$ cat src/rtl/o_serdes_tx.sv
// LSB-first serializer of WIDTH-bit words with per-word output enable; D[0] on Q the edge after accept.
// DATA_READY opens in IDLE and on the last bit, so words stream gap-free; a missed boundary pulses UNDERRUN.
module o_serdes_tx #(
  parameter int   WIDTH      = 4,
  parameter logic IDLE_VALUE = 1'b0,
  parameter logic IDLE_OE    = 1'b0
) (
  input  logic             CLK,
  input  logic             RST,
  input  logic [WIDTH-1:0] D,
  input  logic             DATA_VALID,
  input  logic             OE_IN,
  output logic             DATA_READY,
  output logic             Q,
  output logic             OE_OUT,
  output logic             UNDERRUN
);

  localparam int CW = $clog2(WIDTH);
  localparam logic [CW-1:0] LAST = CW'(WIDTH - 1);

  if ((WIDTH < 3) || (WIDTH > 10)) begin : g_bad_width
    $fatal(1, "%m: WIDTH=%0d outside legal range 3..10", WIDTH);
  end
  if ((IDLE_VALUE !== 1'b0 && IDLE_VALUE !== 1'b1) || (IDLE_OE !== 1'b0 && IDLE_OE !== 1'b1)) begin : g_bad_idle
    $fatal(1, "%m: IDLE_VALUE/IDLE_OE must be 1-bit 0 or 1");
  end

  typedef enum logic {IDLE, SHIFT} state_t;

  state_t           state_q, state_d;
  logic [WIDTH-1:0] sr_q, sr_d;
  logic [CW-1:0]    cnt_q, cnt_d;
  logic             oe_q, oe_d;
  logic             q_q, q_d;
  logic             oe_out_q, oe_out_d;
  logic             underrun_q, underrun_d;
  logic             accept;

  assign DATA_READY = RST & ((state_q == IDLE) | ((state_q == SHIFT) & (cnt_q == LAST)));
  assign accept     = DATA_VALID & DATA_READY;
  assign Q          = q_q;
  assign OE_OUT     = oe_out_q;
  assign UNDERRUN   = underrun_q;

  always_ff @(posedge CLK or negedge RST) begin
    if (!RST) begin
      state_q    <= IDLE;
      sr_q       <= '0;
      cnt_q      <= '0;
      oe_q       <= 1'b0;
      q_q        <= IDLE_VALUE;
      oe_out_q   <= IDLE_OE;
      underrun_q <= 1'b0;
    end else begin
      state_q    <= state_d;
      sr_q       <= sr_d;
      cnt_q      <= cnt_d;
      oe_q       <= oe_d;
      q_q        <= q_d;
      oe_out_q   <= oe_out_d;
      underrun_q <= underrun_d;
    end
  end

  always_comb begin
    state_d    = state_q;
    sr_d       = sr_q;
    cnt_d      = cnt_q;
    oe_d       = oe_q;
    q_d        = q_q;
    oe_out_d   = oe_out_q;
    underrun_d = 1'b0;
    if (accept) begin
      // A new word preempts the idle/underrun path, giving gap-free streaming.
      q_d      = D[0];
      oe_out_d = OE_IN;
      sr_d     = D >> 1;
      oe_d     = OE_IN;
      cnt_d    = '0;
      state_d  = SHIFT;
    end else begin
      case (state_q)
        SHIFT: begin
          if (cnt_q != LAST) begin
            q_d      = sr_q[0];
            sr_d     = sr_q >> 1;
            oe_out_d = oe_q;
            cnt_d    = cnt_q + CW'(1);
          end else begin
            state_d    = IDLE;
            q_d        = IDLE_VALUE;
            oe_out_d   = IDLE_OE;
            underrun_d = 1'b1;
          end
        end
        default: begin
          q_d      = IDLE_VALUE;
          oe_out_d = IDLE_OE;
        end
      endcase
    end
  end

endmodule

$ cat config.mk
export PLATFORM = asap7
export DESIGN_NAME = o_serdes_tx
export DESIGN_NICKNAME = d
export VERILOG_FILES = /design/src/rtl/o_serdes_tx.sv
export SDC_FILE = /design/constraint.sdc
export NUM_CORES = 1
export LEC_CHECK = 0
export BUFFER_PORTS_ARGS = -buffer_cell BUFx2_ASAP7_75t_R
export CAP_MARGIN = 10
export CELL_PAD_IN_SITES_DETAIL_PLACEMENT = 1
export CELL_PAD_IN_SITES_GLOBAL_PLACEMENT = 1
export CORE_UTILIZATION = 39
export CORNER = BC
export CTS_BUF_LIST = BUFx4_ASAP7_75t_R BUFx8_ASAP7_75t_R
export DETAILED_ROUTE_END_ITERATION = 6
export PLACE_DENSITY = 0.85
export SETUP_SLACK_MARGIN = 40.0
export SYNTH_ARGS = -nofsm -noshare
export SYNTH_HDL_FRONTEND = slang
export SYNTH_SLANG_ARGS = --single-unit
$ cat constraint.sdc
# times in ps, capacitances in fF
create_clock -name CLK -period 129 [get_ports CLK]
set_clock_uncertainty 5 [all_clocks]
set_input_delay 38.7 -clock CLK [delete_from_list [all_inputs] [get_ports CLK]]
set_output_delay 38.7 -clock CLK [all_outputs]
set_load 10 [all_outputs]
==> impl_metrics.csv, run 1 <==
group,metric,value,unit
run_status,outcome,"finished with violations",
run_status,violations,"setup timing",
synthesis,yosysUniqueCellTypes,15,
die,die_area,38.4,µm²
placed_design,place.gp.congestion,0.473,
die,fp.coreArea,16.8,µm²
synthesis,synth_top_area_frac,0.552,
timing,timing.fmax,5.70,GHz
worst_setup_path,path_class,"register to output pin",
worst_setup_path,cp.arrival,132,ps
synthesis,yosysTopAreaCell,"DFFASRHQNx1",
synthesis,yosys_warnings,1,
clock_tree,clk_pin_slew_worst_paths,11,ps
drt,dr.pass1.iters,2,
final_layout,postLayoutCoreUtil,0.619,
synthesis,synth_fa_ha_area_frac,0,
die,num_rows,15,
timing,rsz0062_at_grt,"true",
worst_setup_path,cp-start-kind,"register",
job,maxCapViolCount,0,
synthesis,syn_inst,44,
die,chipHeight,6.20,µm
drt,postRouteAntennaNets,0,
worst_setup_path,crit_chain,"NOR2x2, OA21x2, BUFx6f",
final_layout,final_cell_mix,"DFFASRHQNx1, TIEHIx1, BUFx3",
worst_setup_path,crit_slowest_cell,"DFFASRHQNx1",
clock_tree,numCtsBuffers,3,
drt,route.m3.wl,76,µm
timing,fin_crit,175,ps
die,start_util,0.408,
pwr,power_per_cell_area,68900,nW/µm²
timing,setup-tns-final,-148,ps
clock_tree,clock_sinks,10,
pwr,ir_worst_vdd,0.0140,V
drt,num_vias,504,
clock_tree,clock_latency,36,ps
die,io_pins,12,
timing,fin_crit_sh,1.36,
timing,setup_slack,-46.3,ps
worst_setup_path,crit_fanout,2,
worst_hold_path,hold_class,"primary input to asynchronous set/reset pin",
synthesis,synth-simple-area-share,0.123,
final_layout,syn2layout_area_growth,51.8,%
worst_setup_path,endpoint_kind,"output pin",
drt,routed_wl,136,µm
timing,slew_headroom,0.909,
final_layout,final_cells,105,
synthesis,synth_seq_cells,10,
clock_tree,cts_tree,"built",
pwr,power.leakage,4.92,nW
global_routing,grt_usage,0.0520,
synthesis,synth_area_leaders,"DFFASRHQNx1, INVx1, OA21x2",
global_routing,grt_first_pass_wirelength,224,µm
placed_design,dp_hpwl,112,µm
placed_design,io_buffers,11,
clock_tree,clk_path_buf_depth,2,
worst_setup_path,r2r_setup_slack,-10,ps
placed_design,dp.cells,100,
global_routing,grt_pass1_vias,548,
synthesis,synth_xor_area_frac,0,
worst_setup_path,critPathMaxStageDelay,48,ps
drt,m2_length,39,µm
drt,wl_per_cell,1.30,µm
final_layout,n_fill_cell,132,
synthesis,synth_area,6.87,µm²
pwr,finalPower,0.000718,W
synthesis,seq_area_frac_synth,0.552,
global_routing,grt_start_max_net_pins,10,
synthesis,synth_compound_area_frac,0.242,
drt,initialDrtViolationCount,21,
synthesis,synth_area_per_cell,0.156,µm²
drt,vias_per_cell,4.80,
drt,m4_length,14,µm
clock_tree,hold_buffers,0,
synthesis,synth_comb_area_leader,"compound AO/OA/AOI/OAI gates",
timing,worst_slew_pin_slew,29.2,ps
die,die_w,6.20,µm
drt,drc_errors,0,
final_layout,final_nets,84,
clock_tree,cts_root_buf,"BUFx4",
timing,finalHoldViolCount,0,
global_routing,grt_remaining_overflow,0,
timing,whs,8.56,ps
clock_tree,cts_max_level,1,
timing,drv_slew,0,
worst_setup_path,required,85,ps
timing,setup_viol_count_final,12,
final_layout,n_antenna_cell,0,
final_layout,drive_above_1_share,0.520,
[through the flow]
stage	setup slack [ps]	instance area [µm²]
after global routing	-49.4	10.4
final	-46.3	10.4
after CTS	-46.7	10.3
after detailed placement	-14.8	9.55
after floorplan	-14.1	7.35
after global placement	-14.1	9.55
[power breakdown]
part           internal [W]  switching [W]  total, W
clock             0.0000898      0.0000413  0.000131
sequential         0.000185      0.0000382  0.000223
combinational      0.000171       0.000193  0.000364
[kinds of logic (layout without fill, tap and decap cells)]
kind of cell,Yosys count,count (layout)
compound gates,14,14
buf+inv,11,33
flops,10,10
other cells,1,10
simple gates,8,8
[metal layers]
| layer | up-vias | global-route usage | share of wire |
|---|---|---|---|
| M1 | 197 | - | - |
| M2 | 272 | 0.0815 | 0.29 |
| M3 | 26 | 0.120 | 0.56 |
| M4 | 9 | 0.0258 | 0.10 |
| M5 | 0 | 0.0264 | 0.044 |
| M6 | 0 | 0 | 0 |
| M7 | - | 0 | 0 |
[layout make-up]
type | count | area [µm²] | area share
sequential | 10 | 3.79 | 0.364
multi-input combinational | 22 | 2.51 | 0.241
timing repair buffer | 19 | 1.79 | 0.172
tap | 30 | 0.875 | 0.0839
inverter | 10 | 0.539 | 0.0517
clock buffer | 4 | 0.481 | 0.0462
tie | 10 | 0.437 | 0.0420
[worst max-delay path: cells and delay by family (launching register included)]
family                 cells  cell delay, ps
DFF                        1              48
AOI/OAI and AO/OA          1              19
and+or+nand+nor            1              12
buffers and inverters      1              16
[cells in the mapped netlist]
| master | n |
|---|---|
| AND2x4 | 1 |
| AO21x1 | 2 |
| AO221x2 | 2 |
| AO22x1 | 2 |
| BUFx3 | 1 |
| DFFASRHQNx1 | 10 |
| INVx1 | 10 |
| NAND2x1 | 2 |
| NOR2x1 | 3 |
| NOR2x2 | 1 |
| OA211x2 | 3 |
| OA21x2 | 4 |
| OAI22x1 | 1 |
| OR4x2 | 1 |
| TIEHIx1 | 1 |
[path summary, 6_finish.rpt]
| check | endpoint | from | depth (start not counted) |
|---|---|---|---|
| max | DATA_READY | cnt_q[0] | 3 |
| min | state_q | RST | 2 |
| max reg2reg | sr_q[0] | cnt_q[0] | 4 |
| min reg2reg | oe_q | oe_q | 1 |
| max in group asynchronous | sr_q[0] | RST | 2 |
| min in group CLK | sr_q[2] | D[3] | 2 |
[sequential cells by signal, summed over array words and instances, names as in the netlist]
register	count
UNDERRUN	1
OE_OUT	1
state_q	1
cnt_q	2
sr_q	3
Q	1
oe_q	1
[what timing repair did]
action                     CTS  global route
gates cloned                 0             0
gates resized for setup     12             1
setup buffers                0             1
setup endpoints to repair   14            14
No activity file was read; power rests on OpenSTA's default activity.
==> inputs of run 2 (changes only) <==
- PLACE_DENSITY: 0.85 -> 0.84
==> run 2 against run 1 <==
The run still ends with setup timing unresolved. Largest power group unchanged. Critical path type unchanged. Total power is 2.5% higher. Register-to-register slack worse by 19 ps. Critical path depth stayed put. Worst setup slack hardly changed. Clock power is 29% lower. Largest cell class unchanged.
==> impl_metrics.csv, run 2 (synthesis results as in run 1) <==
group,metric,value,unit
run_status,outcome,"finished with violations",
run_status,violations,"setup timing",
global_routing,grt_first_pass_wirelength,228,µm
placed_design,io_buffers,11,
worst_setup_path,critPathTopFamily,"flip-flops",
pwr,power.leakage,5.19,nW
timing,finalHoldViolCount,0,
drt,drc_errors,0,
die,io_pins,12,
final_layout,n_fill_cell,125,
worst_setup_path,crit_slowest_cell,"DFFASRHQNx1",
final_layout,drive_above_1_share,0.553,
placed_design,place.gp.congestion,0.478,
worst_setup_path,crit_path_start,"cnt_q[1]",
timing,fin_crit_sh,1.36,
worst_setup_path,crit_cells,3,
timing,timing.fmax,5.70,GHz
timing,fin_crit,175,ps
clock_tree,clk_pin_slew_worst_paths,11,ps
die,die_area,38.4,µm²
timing,drv_slew,0,
timing,setup_viol_count_final,14,
clock_tree,hold_buffers,0,
drt,num_vias,532,
final_layout,final_cell_mix,"DFFASRHQNx1, TIEHIx1, BUFx2, BUFx6f, BUFx3",
drt,dr.pass1.iters,2,
worst_setup_path,crit_chain,"NOR2x2, OA21x2, BUFx6f",
worst_setup_path,cp.arrival,132,ps
final_layout,final_cell_area,10.7,µm²
die,chipHeight,6.20,µm
die,die_w,6.20,µm
drt,route.m3.wl,77,µm
worst_setup_path,critPathMaxStageDelay,48,ps
global_routing,grt_remaining_overflow,0,
worst_setup_path,crit_buf_inv,1,
clock_tree,clock_latency,35,ps
worst_setup_path,cp-start-kind,"register",
pwr,finalPower,0.000736,W
drt,wl_per_cell,1.36,µm
worst_hold_path,hold_class,"primary input to asynchronous set/reset pin",
worst_setup_path,crit_fanout,2,
drt,initialDrtViolationCount,7,
clock_tree,cts_tree,"built",
placed_design,placed_cell_area,9.55,µm²
clock_tree,numCtsBuffers,3,
clock_tree,clock_sinks,10,
final_layout,top_register,"sr_q",
final_layout,syn2layout_area_growth,55.4,%
placed_design,dp_hpwl,117,µm
final_layout,final_cells,106,
drt,m4_length,11,µm
clock_tree,clk_path_buf_depth,2,
drt,vias_per_cell,5.02,
final_layout,final_nets,86,
timing,setup-tns-final,-330,ps
final_layout,reg_top3,"sr_q: 3 flops, cnt_q: 2 flops",
job,maxCapViolCount,0,
worst_setup_path,rr_startpoint,"cnt_q[1]",
worst_setup_path,required,85,ps
global_routing,grt_pass1_vias,527,
pwr,power_per_cell_area,68900,nW/µm²
clock_tree,cts_root_buf,"BUFx4",
die,fp.coreArea,16.8,µm²
pwr,ir_worst_vdd,0.0133,V
timing,slew_headroom,0.909,
die,start_util,0.408,
drt,postRouteAntennaNets,0,
global_routing,grt_usage,0.0533,
drt,routed_wl,144,µm
timing,rsz0062_at_grt,"true",
worst_setup_path,path_class,"register to output pin",
global_routing,grt_start_max_net_pins,10,
drt,m2_length,47,µm
timing,worst_slew_pin_slew,29.3,ps
final_layout,n_antenna_cell,0,
placed_design,dp.cells,100,
worst_setup_path,endpoint_kind,"output pin",
die,num_rows,15,
final_layout,largest_reg_flops,3,
worst_setup_path,r2r_cells,6,
timing,setup_slack,-46.4,ps
clock_tree,cts_max_level,1,
==> run 2: power by group <==
group          internal (W)  leakage (nW)  switching (W)
Combinational      0.000209          3.85       0.000212
Clock             0.0000555         0.228      0.0000373
Sequential         0.000185          1.12      0.0000371
Total              0.000449          5.19       0.000286
==> run 2: layer usage <==
metal,global-route usage,part of all wire,vias to the layer above
M1,-,-,200
M2,0.0915,0.33,296
M3,0.113,0.53,29
M4,0.0293,0.076,7
M5,0.0276,0.056,0
M6,0,0,0
M7,0,0,-
==> run 2: final timing paths <==
path	slack (ps)	endpoint
min in group CLK	10	Q
max in group asynchronous	94	sr_q[2]
min reg2reg	34	oe_q
max reg2reg	-29	sr_q[0]
min	10	cnt_q[1]
max	-46	DATA_READY
==> run 2: area by class of cell <==
cell class                      instances  area, µm²  area share
Clock buffer                            3      0.306      0.0287
Multi-Input combinational cell         22       2.58       0.242
Sequential cell                        10       3.79       0.355
Inverter                               10      0.539      0.0505
Timing Repair Buffer                   21       2.14       0.201
Tie cell                               10      0.437      0.0410
Tap cell                               30      0.875      0.0820
==> run 2: stage by stage <==
stage / setup slack, ps / util / hold WS, ps
3_5_place_dp: -15.2 / 0.567 / 33.9
3_3_place_gp: -14.6 / 0.567 / 33.3
5_1_grt: -49.1 / 0.634 / 9.36
2_1_floorplan: -14.1 / - / 16.8
6_report: -46.4 / 0.634 / 9.80
4_1_cts: -45.7 / 0.621 / 10.2
==> run 2: worst reg2reg max path, stage delays in order (launching register included) <==
cell,delay [ps]
DFFASRHQNx1,49
NOR2x2,11
BUFx3,14
BUFx6f,11
BUFx6f,13
OA21x2,20
AO221x2,22
==> run 2: repair_timing <==
item                                    4_1_cts  5_1_grt
pin swaps                                     4        1
gates cloned                                  0        0
resized for setup                            16        3
endpoints found under the setup margin       14       14
setup buffers                                 2        1
